===== src/rtl/cpu_pkg.sv =====
// Shared CPU definitions: opcodes, instruction field positions, fetch FSM states
// and the canonical NOP/HALT instruction words.
package cpu_pkg;

  localparam logic [3:0] OP_LOAD  = 4'b0011;
  localparam logic [3:0] OP_STORE = 4'b0100;
  localparam logic [3:0] OP_ALU   = 4'b1000;
  localparam logic [3:0] OP_HALT  = 4'b1111;

  localparam int unsigned OPC_LSB = 12;
  localparam int unsigned RD_LSB  = 10;
  localparam int unsigned RS_LSB  = 8;
  localparam int unsigned IMM_LSB = 0;

  localparam logic [15:0] INSTR_NOP  = 16'h0000;
  localparam logic [15:0] INSTR_HALT = {OP_HALT, 12'h000};

  typedef enum logic [1:0] {
    ST_IDLE,
    ST_WAIT,
    ST_HALTED
  } fetch_state_e;

endpackage


===== src/rtl/fetch_unit_if.sv =====
// Instruction-memory read port: req/addr from the fetch unit, valid/rdata back
// from memory.
interface fetch_unit_if #(
  parameter int unsigned ADDR_W  = 8,
  parameter int unsigned INSTR_W = 16
);
  logic               req;
  logic [ADDR_W-1:0]  addr;
  logic               valid;
  logic [INSTR_W-1:0] rdata;

  modport master (output req, addr, input valid, rdata);
  modport slave  (input req, addr, output valid, rdata);
endinterface


===== src/rtl/fetch_unit_pc_reg.sv =====
// Program counter with direct load, wrapping increment and a pending-branch
// latch that redirects the next increment.
module pc_reg #(
  parameter int unsigned       ADDR_W   = 8,
  parameter logic [ADDR_W-1:0] RESET_PC = '0
) (
  input  logic              clk,
  input  logic              reset,
  input  logic              load,
  input  logic [ADDR_W-1:0] load_addr,
  input  logic              advance,
  input  logic              pend_set,
  input  logic [ADDR_W-1:0] pend_addr,
  input  logic              pend_clr,
  output logic [ADDR_W-1:0] pc
);

  logic              pend_v;
  logic [ADDR_W-1:0] pend_a;

  always_ff @(posedge clk) begin
    if (reset) begin
      pc     <= RESET_PC;
      pend_v <= 1'b0;
      pend_a <= '0;
    end else begin
      if (load)
        pc <= load_addr;
      else if (advance)
        pc <= pend_v ? pend_a : pc + ADDR_W'(1);

      // A newer redirect always overwrites an older one
      if (pend_set) begin
        pend_v <= 1'b1;
        pend_a <= pend_addr;
      end else if (pend_clr) begin
        pend_v <= 1'b0;
      end
    end
  end

endmodule


===== src/rtl/fetch_unit.sv =====
// Instruction fetch stage: PC, memory handshake, IR and decoded fields.
// Optional watchdog on outstanding reads enabled by defining FETCH_TIMEOUT_EN.
module fetch_unit
  import cpu_pkg::*;
#(
  parameter int unsigned       ADDR_W      = 8,
  parameter int unsigned       INSTR_W     = 16,
  parameter logic [ADDR_W-1:0] RESET_PC    = '0,
  parameter int unsigned       TIMEOUT_CYC = 15
) (
  input  logic              clk,
  input  logic              reset,
  input  logic              pc_enable,
  input  logic              halt,
  input  logic              branch_en,
  input  logic [ADDR_W-1:0] branch_target,
  fetch_unit_if.master      imem,
  output logic [ADDR_W-1:0] pc,
  output logic [3:0]        opcode,
  output logic [1:0]        rd,
  output logic [1:0]        rs,
  output logic [7:0]        imm,
  output logic              instr_valid,
  output logic              fetch_busy,
  output logic              halted,
  output logic              fetch_err
);

  fetch_state_e       state, state_n;
  logic [INSTR_W-1:0] ir, ir_next;
  logic               ir_load, req_q;
  logic               pc_load, pc_advance, pend_set, pend_clr;
  logic               timeout;

`ifdef FETCH_TIMEOUT_EN
  localparam int unsigned TW = $clog2(TIMEOUT_CYC + 1);
  logic [TW-1:0] tcnt;
  logic          err_q;

  assign timeout = (state == ST_WAIT) && !imem.valid && !halt
                   && (tcnt == TW'(TIMEOUT_CYC - 1));

  always_ff @(posedge clk) begin
    if (reset) begin
      tcnt  <= '0;
      err_q <= 1'b0;
    end else begin
      tcnt <= (state == ST_WAIT) ? tcnt + TW'(1) : '0;
      if (timeout)
        err_q <= 1'b1;
    end
  end

  assign fetch_err = err_q;
`else
  assign timeout   = 1'b0;
  assign fetch_err = 1'b0;
`endif

  always_comb begin
    state_n    = state;
    ir_load    = 1'b0;
    ir_next    = imem.rdata;
    pc_load    = 1'b0;
    pc_advance = 1'b0;
    pend_set   = 1'b0;
    pend_clr   = 1'b0;
    unique case (state)
      ST_IDLE: begin
        if (halt) begin
          state_n = ST_HALTED;
        end else begin
          pc_load = branch_en;
          if (pc_enable)
            state_n = ST_WAIT;
        end
      end
      ST_WAIT: begin
        if (halt) begin
          state_n  = ST_HALTED;
          pend_clr = 1'b1;
        end else if (imem.valid) begin
          // A redirect arriving with the data is the newest, so it beats any latched one
          ir_load    = 1'b1;
          state_n    = ST_IDLE;
          pend_clr   = 1'b1;
          pc_load    = branch_en;
          pc_advance = !branch_en;
        end else if (timeout) begin
          ir_load  = 1'b1;
          ir_next  = INSTR_W'(INSTR_HALT);
          state_n  = ST_IDLE;
          pend_clr = 1'b1;
        end else begin
          pend_set = branch_en;
        end
      end
      default: state_n = ST_HALTED;
    endcase
  end

  always_ff @(posedge clk) begin
    if (reset) begin
      state       <= ST_IDLE;
      ir          <= '0;
      instr_valid <= 1'b0;
      req_q       <= 1'b0;
    end else begin
      state       <= state_n;
      instr_valid <= ir_load;
      req_q       <= (state_n == ST_WAIT);
      if (ir_load)
        ir <= ir_next;
    end
  end

  pc_reg #(
    .ADDR_W   (ADDR_W),
    .RESET_PC (RESET_PC)
  ) u_pc (
    .clk       (clk),
    .reset     (reset),
    .load      (pc_load),
    .load_addr (branch_target),
    .advance   (pc_advance),
    .pend_set  (pend_set),
    .pend_addr (branch_target),
    .pend_clr  (pend_clr),
    .pc        (pc)
  );

  assign imem.req   = req_q;
  assign imem.addr  = pc;
  assign fetch_busy = req_q;
  assign halted     = (state == ST_HALTED);
  assign opcode     = ir[OPC_LSB +: 4];
  assign rd         = ir[RD_LSB +: 2];
  assign rs         = ir[RS_LSB +: 2];
  assign imm        = ir[IMM_LSB +: 8];

endmodule


===== src/flat_wrapper.sv =====
// flat-port wrapper written by rule: the top's interface ports become plain ports
module fetch_unit_flat import cpu_pkg::*;
#(
  parameter int unsigned       ADDR_W      = 8,
  parameter int unsigned       INSTR_W     = 16,
  parameter logic [ADDR_W-1:0] RESET_PC    = '0,
  parameter int unsigned       TIMEOUT_CYC = 15
)
  (clk, reset, pc_enable, halt, branch_en, branch_target, pc, opcode, rd, rs, imm, instr_valid, fetch_busy, halted, fetch_err, imem_req, imem_addr, imem_valid, imem_rdata);
  fetch_unit_if #(.ADDR_W(ADDR_W), .INSTR_W(INSTR_W)) imem_i ();
  input  logic clk;
  input  logic reset;
  input  logic pc_enable;
  input  logic halt;
  input  logic branch_en;
  input  logic [ADDR_W-1:0] branch_target;
  output logic [ADDR_W-1:0] pc;
  output logic [3:0] opcode;
  output logic [1:0] rd;
  output logic [1:0] rs;
  output logic [7:0] imm;
  output logic instr_valid;
  output logic fetch_busy;
  output logic halted;
  output logic fetch_err;
  output wire logic [$bits(imem_i.req)-1:0] imem_req;
  output wire logic [$bits(imem_i.addr)-1:0] imem_addr;
  input wire logic [$bits(imem_i.valid)-1:0] imem_valid;
  input wire logic [$bits(imem_i.rdata)-1:0] imem_rdata;
  assign imem_req = imem_i.req;
  assign imem_addr = imem_i.addr;
  assign imem_i.valid = imem_valid;
  assign imem_i.rdata = imem_rdata;
  fetch_unit #(.ADDR_W(ADDR_W), .INSTR_W(INSTR_W), .RESET_PC(RESET_PC), .TIMEOUT_CYC(TIMEOUT_CYC)) u_core (.clk(clk), .reset(reset), .pc_enable(pc_enable), .halt(halt), .branch_en(branch_en), .branch_target(branch_target), .imem(imem_i), .pc(pc), .opcode(opcode), .rd(rd), .rs(rs), .imm(imm), .instr_valid(instr_valid), .fetch_busy(fetch_busy), .halted(halted), .fetch_err(fetch_err));
endmodule

===== config.mk =====
export PLATFORM = asap7
export DESIGN_NAME = fetch_unit_flat
export DESIGN_NICKNAME = d
export VERILOG_FILES = /design/src/rtl/cpu_pkg.sv /design/src/rtl/fetch_unit_if.sv /design/src/rtl/fetch_unit_pc_reg.sv /design/src/rtl/fetch_unit.sv /design/src/flat_wrapper.sv
export SDC_FILE = /design/constraint.sdc
export NUM_CORES = 1
export LEC_CHECK = 0
export ABC_AREA = 1
export BUFFER_PORTS_ARGS = -buffer_cell BUFx3_ASAP7_75t_R
export CAP_MARGIN = 40
export CORE_MARGIN = 2
export CORE_UTILIZATION = 50
export CORNER = TC
export CTS_CLUSTER_DIAMETER = 20
export DETAILED_ROUTE_END_ITERATION = 12
export PLACE_DENSITY = 0.78
export SYNTH_ARGS = -nofsm -noshare
export SYNTH_HDL_FRONTEND = slang
export SYNTH_SLANG_ARGS = --single-unit

===== constraint.sdc =====
# times in ps, capacitances in fF
create_clock -name clk -period 418 [get_ports clk]
set_clock_uncertainty 10 [all_clocks]
set_input_delay 83.6 -clock clk [delete_from_list [all_inputs] [get_ports clk]]
set_output_delay 83.6 -clock clk [all_outputs]
set_load 1 [all_outputs]

Yosys cells after proc, flatten, opt, wreduce, memory -nomap -nowiden --
Cells that the tools add are included.
Cells by class: $add $sub $neg 1, eq/ne operators 3, multiplexer cells 25, reduce and logical (&&, ||, !) cells 4
Operators with widths (count):
- 8-bit 2-to-1 mux | 3
- 1-bit 2-to-1 mux | 16
- 8-bit by 1-bit adder with 8-bit output (second input constant) | 1
- 2-bit 2-to-1 mux | 4
- 2-bit by 1-bit equality test with 1-bit output (second input constant) | 2
- 2-bit case mux with 2 select lines | 1
- 2-bit nonzero test | 2
- 2-bit equality test (second input constant) | 1
- 2-bit logical NOT | 1
- 1-bit case mux with 2 select lines | 1
- 1-bit logical NOT | 1
Word-level totals: register bits after elaboration 37, output and inout port bits 37

Depth between registers and ports, before layout --
Gate-level depths: netlist of run 1.
depth in word-level cells 6, depth in mapped cells 8, gate-level depth less buffers 8

Hierarchy --
A second synthesis of run 1 with hierarchy kept.
Second synthesis, totals: cells, all modules 235, area, all modules 31.157 sq um
Modules (own cells, without submodules):
- fetch_unit | instances 1, cells an instance 125, area an instance 16.869 sq um, sequential area each 5.540 sq um
- pc_reg | instances 1, cells an instance 110, area an instance 14.288 sq um, sequential area each 4.957 sq um

Worst setup path after synthesis of run 1 --
No wires, ideal clock.
kind register to register, start point reg u_core.fetch_busy (netlist name), end point reg u_core.u_pc.pend_a[5], setup time 20.8 ps, data arrival time 217.8 ps, setup slack 169.4 ps, stages on the path, launching flop included 8, path buffers 2, clock period less this slack 248.6 ps, cells stage by stage DFFHQNx1 NOR2x2 BUFx6f AND3x4 NAND2x2 BUFx12f OAI21x1 AOI21x1
RTL lines:
- end signal: assignment | line fetch_unit_pc_reg.sv:35 | pend_a <= pend_addr;
- end: declaration | line fetch_unit_pc_reg.sv:19 | logic [ADDR_W-1:0] pend_a;

==> results.yml, run 1 <==
outcome:
  outcome: "complete, no violations"
cells_and_area:
  largest_register_ffs: 16
  final_cell_mix: "BUFx3, DFFHQNx1, INVx1"
  layout_commonest_cell: "BUFx3"
  area_delta_synth_final_pct: 22.4
  final_area_um2: 35.3
  drive_above_1_share_pct: 40.6
  antennaDiodeCount: 0
  nets: 312
synth:
  syn_nets: 259
  synth_cell_types: 27
  synth_area_um2: 28.8
  syn_area_per_cell_um2: 0.126
  synth_cells: 229
  ys_seq_elements: 36
  ys_seq_area_share_pct: 36.4
  ys_warn_count: 1
clock_tree:
  cts-hold-fix-buffers: 0
  postCtsSetupBuffers: 0
  cts_buffers: 5
  clk_pin_slew_ps: 37
  cts_sinks: 36
  ctsHtreeMaxLevel: 2
  post_cts_resized: 0
  cts_tree: "done"
  cts_buffer_depth: 2
  insertion_delay_ps: 53
  cts_root_buf: "BUFx2"
hold_path:
  min_path_type: "primary input to register"
worst_setup_path:
  max_stage_delay_ps: 80
  crit_type: "register to output port"
  cp_slowest_cell: "DFFHQNx1"
  cp-end-kind: "output port"
  worstPathMaxFanout: 5
  required_ps: 324
  crit_chain: "INVx1 -> NOR2x1 -> BUFx3"
  startpoint_type: "register"
  cp.arrival_ps: 197
timing:
  timing.final.max_slew_violations: 0
  worst_pin_slew_ps: 87.0
  finalSetupTns_ps: 0
  rsz0062_at_grt: "false"
  hold_viol_final: 0
  fin_crit_sh_pct: 69.6
  min_period_ps: 291
  relSlewSlack_pct: 72.8
  timing.fmax_ghz: 3.44
  finalSetupViolations: 0
placed_design:
  gp_congestion: 0.534
  placement.io_buffers: 65
  dpl.hpwl_um: 498
  dpl-instance-area_um2: 34.2
global_routing:
  grt_start_max_net_pins: 22
  grt_pass1_vias: 1965
  grt_pass1_wl_um: 974
  grt-ovfl-total: 0
  grtUsageTotal_pct: 5.52
die:
  io_pins: 67
  start_util_pct: 52.7
  core_area_um2: 54.7
  die_y_um: 11.6
  rows: 27
  die-area_um2: 134
  die_w_um: 11.6
power:
  p_leak_nw: 35.4
  power.total_w: 0.000229
  p_per_area_nw_per_um2: 6500
  ir_drop_v: 0.00276
drt:
  drt_iter0_drc: 20
  dr.pass1.iters: 4
  wl_um: 595
  via_per_inst: 6.08
  wl_per_cell_um: 1.77
  vias: 2048
  antenna_left: 0
  route.detailed.drc: 0
job:
  cap_violations: 0
==> worst max-delay path, delay by kind of cell, from the launching register on <==
family,cells,cell delay (ps)
and+or+nand+nor,1,14
buffers and inverters,2,50
DFF,1,80
==> area by class of cell <==
| cell class | count | area (µm²) |
|---|---|---|
| repair buffers | 67 | 5.86 |
| clock inverters | 1 | 0.0729 |
| inverters | 35 | 1.63 |
| clock buffers | 7 | 1.01 |
| flip-flops and latches | 36 | 10.5 |
| well taps | 54 | 1.57 |
| multi-input cells | 136 | 14.6 |
| fillers | 321 | 19.4 |
| tie cells | 1 | 0.0437 |
==> metrics by stage <==
stage,util (%),hold slack (ps),cells,setup WS (ps)
after CTS,64.5,25.5,337,125
final,64.5,27.7,337,127
after global routing,64.5,22.0,337,115
after global placement,62.5,41.7,329,119
after floorplan,-,40.0,229,169
after detailed placement,62.5,43.0,329,116
==> layer usage <==
layer | vias to the layer above | wire length [µm] | global-route usage, %
M5 | 0 | 49 | 3.08
M2 | 1051 | 235 | 11.6
M6 | 0 | 0 | 0
M7 | - | 0 | 0
M4 | 43 | 45 | 2.29
M3 | 104 | 264 | 10.2
M1 | 850 | - | -
==> worst paths after layout <==
path / start / to / slack [ps] / cells after the start
worst min register to register: u_core.u_pc.pend_a[1] / u_core.u_pc.pend_a[1] / 41 / 1
worst max-delay path: u_core.fetch_busy / halted / 127 / 3
worst min-delay path: reset / u_core.u_pc.pc[3] / 28 / 2
worst max register to register: u_core.fetch_busy / u_core.u_pc.pend_a[7] / 134 / 5
==> cell usage after synthesis <==
cell type | count | area (µm²)
AND2x2 | 4 | 0.350
AND3x1 | 3 | 0.262
AND3x4 | 1 | 0.204
AO21x1 | 23 | 2.01
AOI21x1 | 24 | 2.80
AOI22x1 | 1 | 0.146
BUFx12f | 2 | 0.525
BUFx2 | 15 | 1.09
BUFx3 | 2 | 0.175
BUFx4f | 1 | 0.117
BUFx6f | 1 | 0.146
DFFHQNx1 | 36 | 10.5
INVx1 | 31 | 1.36
INVx2 | 2 | 0.117
INVx3 | 1 | 0.0729
INVx4 | 1 | 0.0875
NAND2x1 | 11 | 0.962
NAND2x2 | 2 | 0.292
NAND3x1 | 2 | 0.321
NOR2x1 | 12 | 1.05
NOR2x2 | 3 | 0.437
OA211x2 | 16 | 1.87
OA21x2 | 5 | 0.510
OAI21x1 | 24 | 2.80
OR2x2 | 3 | 0.262
TIELOx1 | 1 | 0.0437
XOR2x2 | 2 | 0.321
==> power breakdown <==
part,leakage [nW],total (W),internal (W),switching (W)
logic,26.0,0.0000396,0.0000189,0.0000207
clock network,1.44,0.0000826,0.0000468,0.0000358
registers,7.93,0.000107,0.000105,0.00000239
total,35.4,0.000229,0.000171,0.0000589
==> logic make-up (layout without fill, tap and decap cells) <==
family | count (synthesis) | count (layout) | synth area share (%)
compound gates | 93 | 93 | 35.2
xor+xnor | 2 | 2 | 1.11
buf+inv | 56 | 110 | 12.8
flops | 36 | 36 | 36.4
other cells | 1 | 1 | 0.152
simple gates | 41 | 41 | 14.4
Note: power is estimated with default switching activity, not from simulation.
==> run 2, diff against run 1 <==
--- a/config.mk
+++ b/config.mk
@@ -9,11 +9,11 @@
 export BUFFER_PORTS_ARGS = -buffer_cell BUFx3_ASAP7_75t_R
 export CAP_MARGIN = 40
 export CORE_MARGIN = 2
-export CORE_UTILIZATION = 50
+export CORE_UTILIZATION = 47
 export CORNER = TC
 export CTS_CLUSTER_DIAMETER = 20
 export DETAILED_ROUTE_END_ITERATION = 12
-export PLACE_DENSITY = 0.78
+export PLACE_DENSITY = 0.77
 export SYNTH_ARGS = -nofsm -noshare
 export SYNTH_HDL_FRONTEND = slang
 export SYNTH_SLANG_ARGS = --single-unit
==> constraint.sdc (replaced) <==
# times in ps, capacitances in fF
create_clock -name clk -period 243 [get_ports clk]
set_clock_uncertainty 10 [all_clocks]
set_input_delay 48.6 -clock clk [delete_from_list [all_inputs] [get_ports clk]]
set_output_delay 48.6 -clock clk [all_outputs]
set_load 1 [all_outputs]
==> run 2 against run 1 <==
Net effect: first-iteration DRC count increased by 45%; final cell count increased by 5.0%; combinational power increased by 88%; setup slack got worse by 120 ps; power increased by 51%; sequential cell count unchanged; critical path type unchanged; critical path depth increased by 1; utilization decreased by 2.7 points; via count increased by 1.6%.
==> results.yml, run 2 (same netlist as run 1, synthesis figures left out) <==
cells_and_area:
  final_cell_mix: "BUFx3, DFFHQNx1, INVx1"
  final-seq-area_um2: 10.5
  nets: 327
  finalNonFillerCells: 354
  layout_commonest_cell: "BUFx3"
  drive_above_1_share_pct: 44.3
  antennaDiodeCount: 0
  largest_register_ffs: 16
  area_delta_synth_final_pct: 25.9
  fillCellCount: 360
  multi_input_area_um2: 14.6
timing:
  rsz0062_at_grt: "true"
  finalSetupViolations: 0
  fin_ws_ps: 2.74
  hold_viol_final: 0
  fin_crit_sh_pct: 98.9
  min_period_ps: 240
  timing.final.max_slew_violations: 0
  hold_ws_ps: 2.04
  timing.fmax_ghz: 4.16
  worst_pin_slew_ps: 78.5
  relSlewSlack_pct: 75.5
clock_tree:
  clk_pin_slew_ps: 35
  ctsHtreeMaxLevel: 2
  cts_buffer_depth: 2
  cts_sinks: 36
  cts_tree: "done"
  insertion_delay_ps: 53
  cts_root_buf: "BUFx2"
  cts_buffers: 5
global_routing:
  grt_pass1_wl_um: 950
  grt_pass1_vias: 1993
  grtUsageTotal_pct: 5.35
  grt_start_max_net_pins: 33
  grt-ovfl-total: 0
die:
  io_pins: 67
  die_w_um: 11.8
  die-area_um2: 140
  rows: 28
  core_area_um2: 58.8
  die_y_um: 11.8
  start_util_pct: 49.0
placed_design:
  gp_congestion: 0.535
  pre_cts_ws_ps: 15.3
  dp.cells: 341
  placement.io_buffers: 65
  dpl.hpwl_um: 499
drt:
  dr_wl_m3_um: 270
  drt_iter0_drc: 29
  wl_per_cell_um: 1.71
  antenna_left: 0
  vias: 2080
  via_per_inst: 5.88
  wl_m4_um: 54
  wl_m2_um: 236
  wl_um: 605
  route.detailed.drc: 0
  dr.pass1.iters: 2
hold_path:
  min_path_type: "primary input to register"
  hp-start: "branch_target[1]"
  min_path_cells: 3
  worstHoldEndpoint: "u_core.u_pc.pend_a[1]"
worst_setup_path:
  r2r-start: "u_core.fetch_busy"
  reg2reg_to: "u_core.u_pc.pend_a[1]"
  r2r_slack_ps: 9
  required_ps: 184
  cp-end-kind: "output port"
  worst_r2r_path_depth: 6
  crit_type: "register to output port"
  worstPathMaxFanout: 3
  cp.arrival_ps: 182
  startpoint_type: "register"
job:
  cap_violations: 0
power:
  ir_drop_v: 0.00198
  power.total_w: 0.000347
  p_per_area_nw_per_um2: 9550
  p_leak_nw: 37.2
outcome:
  outcome: "complete, no violations"
## run 2: changes by cell type in the layout (fill, tap and decap cells not counted)
| cell | previous run | this run |
|---|---|---|
| DFFHQNx2 | 0 | 1 |
| BUFx10 | 1 | 0 |
| INVx3 | 2 | 4 |
| BUFx6f | 0 | 2 |
| INVx4 | 1 | 2 |
| DFFHQNx1 | 36 | 35 |
| BUFx3 | 67 | 78 |
| INVx1 | 31 | 30 |
| BUFx24 | 1 | 0 |
| BUFx2 | 5 | 7 |
## run 2: repair_timing
item	4_1_cts	5_1_grt
resized for setup	4	1
setup endpoints to repair	3	4
pin swaps	0	1
hold endpoints to repair	3	1
setup buffers	2	1
hold buffers	1	1
## run 2: worst max path at each step
stage                            from                    end  slack, ps  cells past startpoint
finish              u_core.fetch_busy                 halted          3                      4
global route        u_core.fetch_busy                 halted         -6                      4
CTS                 u_core.u_pc.pc[3]           imem_addr[3]        0.1                      2
detailed placement    u_core.state[1]  u_core.u_pc.pend_a[6]         15                      6
global placement      u_core.state[1]  u_core.u_pc.pend_a[5]         18                      6
floorplan             u_core.state[1]  u_core.u_pc.pend_a[5]       -0.8                      8
## run 2: layout make-up
cell class | count | share of cell area [%]
clock buffer | 5 | 1.00
tap | 56 | 4.50
sequential | 36 | 29.0
multi-input combinational | 136 | 40.2
inverter | 35 | 4.62
tie | 1 | 0.120
clock inverter | 3 | 0.602
timing repair buffer | 82 | 20.0
## run 2: where the power goes
| group | leakage (nW) | switching [W] | internal (W) |
|---|---|---|---|
| clock | 0.571 | 0.0000625 | 0.0000262 |
| combinational | 28.7 | 0.0000378 | 0.0000367 |
| sequential | 7.99 | 0.00000315 | 0.000180 |
## run 2: critical path, stage by stage, from the launching register on
cell	delay, ps
DFFHQNx2	69
BUFx6f	23
INVx4	7
NOR2x1	8
BUFx3	21
## run 2: stage by stage
step                setup TNS (ps)  util (%)  instance area, µm²
floorplan                    -1.54         -                28.8
global placement                 0      59.9                35.2
detailed placement               0      59.9                35.2
CTS                              0      61.5                36.1
global route                 -5.75      61.8                36.3
finish                           0      61.8                36.3
## run 2: layer usage
| layer | share of wire (%) | global-route usage [%] |
|---|---|---|
| M6 | 0 | 0 |
| M7 | 0 | 0 |
| M5 | 7.3 | 2.82 |
| M3 | 45 | 9.92 |
| M2 | 39 | 11.4 |
| M4 | 8.9 | 2.08 |
==> run 3, diff against run 2 <==
--- a/config.mk
+++ b/config.mk
@@ -13,6 +13,7 @@
 export CORNER = TC
 export CTS_CLUSTER_DIAMETER = 20
 export DETAILED_ROUTE_END_ITERATION = 12
+export GPL_ROUTABILITY_DRIVEN = 0
 export PLACE_DENSITY = 0.77
 export SYNTH_ARGS = -nofsm -noshare
 export SYNTH_HDL_FRONTEND = slang
==> constraint.sdc (replaced) <==
# times in ps, capacitances in fF
create_clock -name clk -period 243 [get_ports clk]
set_clock_uncertainty 10 [all_clocks]
set_input_delay 12.15 -clock clk [delete_from_list [all_inputs] [get_ports clk]]
set_output_delay 12.15 -clock clk [all_outputs]
set_load 1 [all_outputs]
==> run 3 against run 2 <==
Net effect: final cell count grew 17%; sequential power hardly changed; wire length increased by 15%; sequential share of layout area is 3.4 points lower; critical path depth rose by 2; critical path type is now register to register; critical endpoint is now u_core.u_pc.pend_a[4]; largest cell class unchanged.
==> results.yml, run 3 (same netlist as run 1, synthesis figures left out) <==
cells_and_area:
  fillCellCount: 306
  largest_register_ffs: 16
  final-seq-area_um2: 10.5
  antennaDiodeCount: 0
  nets: 387
  finalNonFillerCells: 414
  fin_util_pct: 69.9
  layout_commonest_cell: "BUFx3"
  area_delta_synth_final_pct: 42.6
  final_cell_mix: "BUFx3, BUFx2, DFFHQNx1"
  drive_above_1_share_pct: 53.6
  multi_input_area_um2: 14.7
clock_tree:
  cts_sinks: 36
  ctsHtreeMaxLevel: 2
  cts_tree: "done"
  cts_buffers: 5
  cts_buffer_depth: 2
  cts_root_buf: "BUFx2"
  clk_pin_slew_ps: 36
  insertion_delay_ps: 53
die:
  rows: 28
  die_w_um: 11.8
  start_util_pct: 49.0
  io_pins: 67
  core_area_um2: 58.8
  die_y_um: 11.8
  die-area_um2: 140
timing:
  relSlewSlack_pct: 73.0
  hold_viol_final: 0
  worst_pin_slew_ps: 86.4
  fin_crit_sh_pct: 97.2
  timing.final.max_slew_violations: 0
  fin_ws_ps: 6.90
  hold_ws_ps: 2.08
  finalSetupTns_ps: 0
  finalSetupViolations: 0
  min_period_ps: 236
  timing.fmax_ghz: 4.24
power:
  ir_drop_v: 0.00392
  p_per_area_nw_per_um2: 10200
  p_leak_nw: 41.5
drt:
  dr_wl_m3_um: 344
  highest_layer: "M5"
  via_per_inst: 5.86
  route.detailed.drc: 0
  drt_iter0_drc: 18
  dr.pass1.iters: 2
  vias: 2427
  wl_per_cell_um: 1.68
  wl_m2_um: 251
  wl_m4_um: 58
  antenna_left: 0
  wl_um: 696
placed_design:
  placement.io_buffers: 65
  pre_cts_ws_ps: 13.0
  dpl.hpwl_um: 506
  dp.cells: 340
job:
  cap_violations: 0
worst_setup_path:
  cp-end-kind: "register"
  crit_chain: "INVx4 -> NOR2x2 -> AND3x4 -> NAND2x2 -> OAI21x1 -> AOI21x1"
  crit_type: "register to register"
  cp_slowest_cell: "DFFHQNx1"
  required_ps: 272
  startpoint_type: "register"
  max_stage_delay_ps: 71
  worstPathMaxFanout: 16
  cp.arrival_ps: 265
hold_path:
  min_path_type: "primary input to register"
global_routing:
  grtUsageTotal_pct: 6.08
  grt-ovfl-total: 0
  grt_pass1_vias: 2317
  grt_start_max_net_pins: 20
  grt_pass1_wl_um: 1100
outcome:
  outcome: "complete, no violations"
-- run 3: cell types whose count changed in the layout (fill, tap and decap cells not counted), sizes merged --
cell and change:
INV -2, BUF +62
-- run 3: report_power, final --
group	switching, W	leakage, nW	internal [W]
clock	0.0000628	1.44	0.0000805
combinational	0.0000431	32.1	0.0000490
sequential	0.00000336	7.99	0.000180
-- run 3: final timing paths --
path | start | to | slack, ps | cells after the start
min reg2reg | u_core.u_pc.pend_a[3] | u_core.u_pc.pend_a[3] | 41 | 1
max | u_core.state[1] | u_core.u_pc.pend_a[4] | 7 | 6
min | branch_target[4] | u_core.u_pc.pc[4] | 2 | 5
max reg2reg | u_core.state[1] | u_core.u_pc.pend_a[4] | 7 | 6
-- run 3: layout make-up --
class                           count  area share [%]
Tap cell                           56            3.97
Tie cell                            1           0.106
Timing Repair Buffer              142            27.9
Clock inverter                      1           0.177
Clock buffer                        7            2.45
Inverter                           35            4.01
Sequential cell                    36            25.6
Multi-Input combinational cell    136            35.8
-- run 3: through the flow --
step,instance area (µm²),total power (W)
final,41.1,0.000419
after global placement,35.1,0.000264
after floorplan,28.8,0.000239
after detailed placement,35.1,0.000265
after global routing,41.1,0.000430
after CTS,40.8,0.000418
-- run 3: timing repair --
item | 4_1_cts | 5_1_grt
hold buffers | 64 | 1
gates resized for setup | 0 | 2
setup endpoints to repair | 0 | 4
setup buffers | 0 | 1
hold endpoints to repair | 36 | 1
-- run 3: layer usage --
metal / vias up / GRT usage (%)
M7: - / 0
M6: 0 / 0
M5: 0 / 2.67
M4: 44 / 1.68
M3: 139 / 12.5
M2: 1245 / 12.7
M1: 999 / -
-- run 3: worst max-delay path: cells and delay by family (launching register included) --
kind | cells | cell delay, ps
AND/OR/NAND/NOR | 3 | 84
buffers and inverters | 1 | 17
AO/OA/AOI/OAI | 2 | 37
flip-flops | 1 | 71
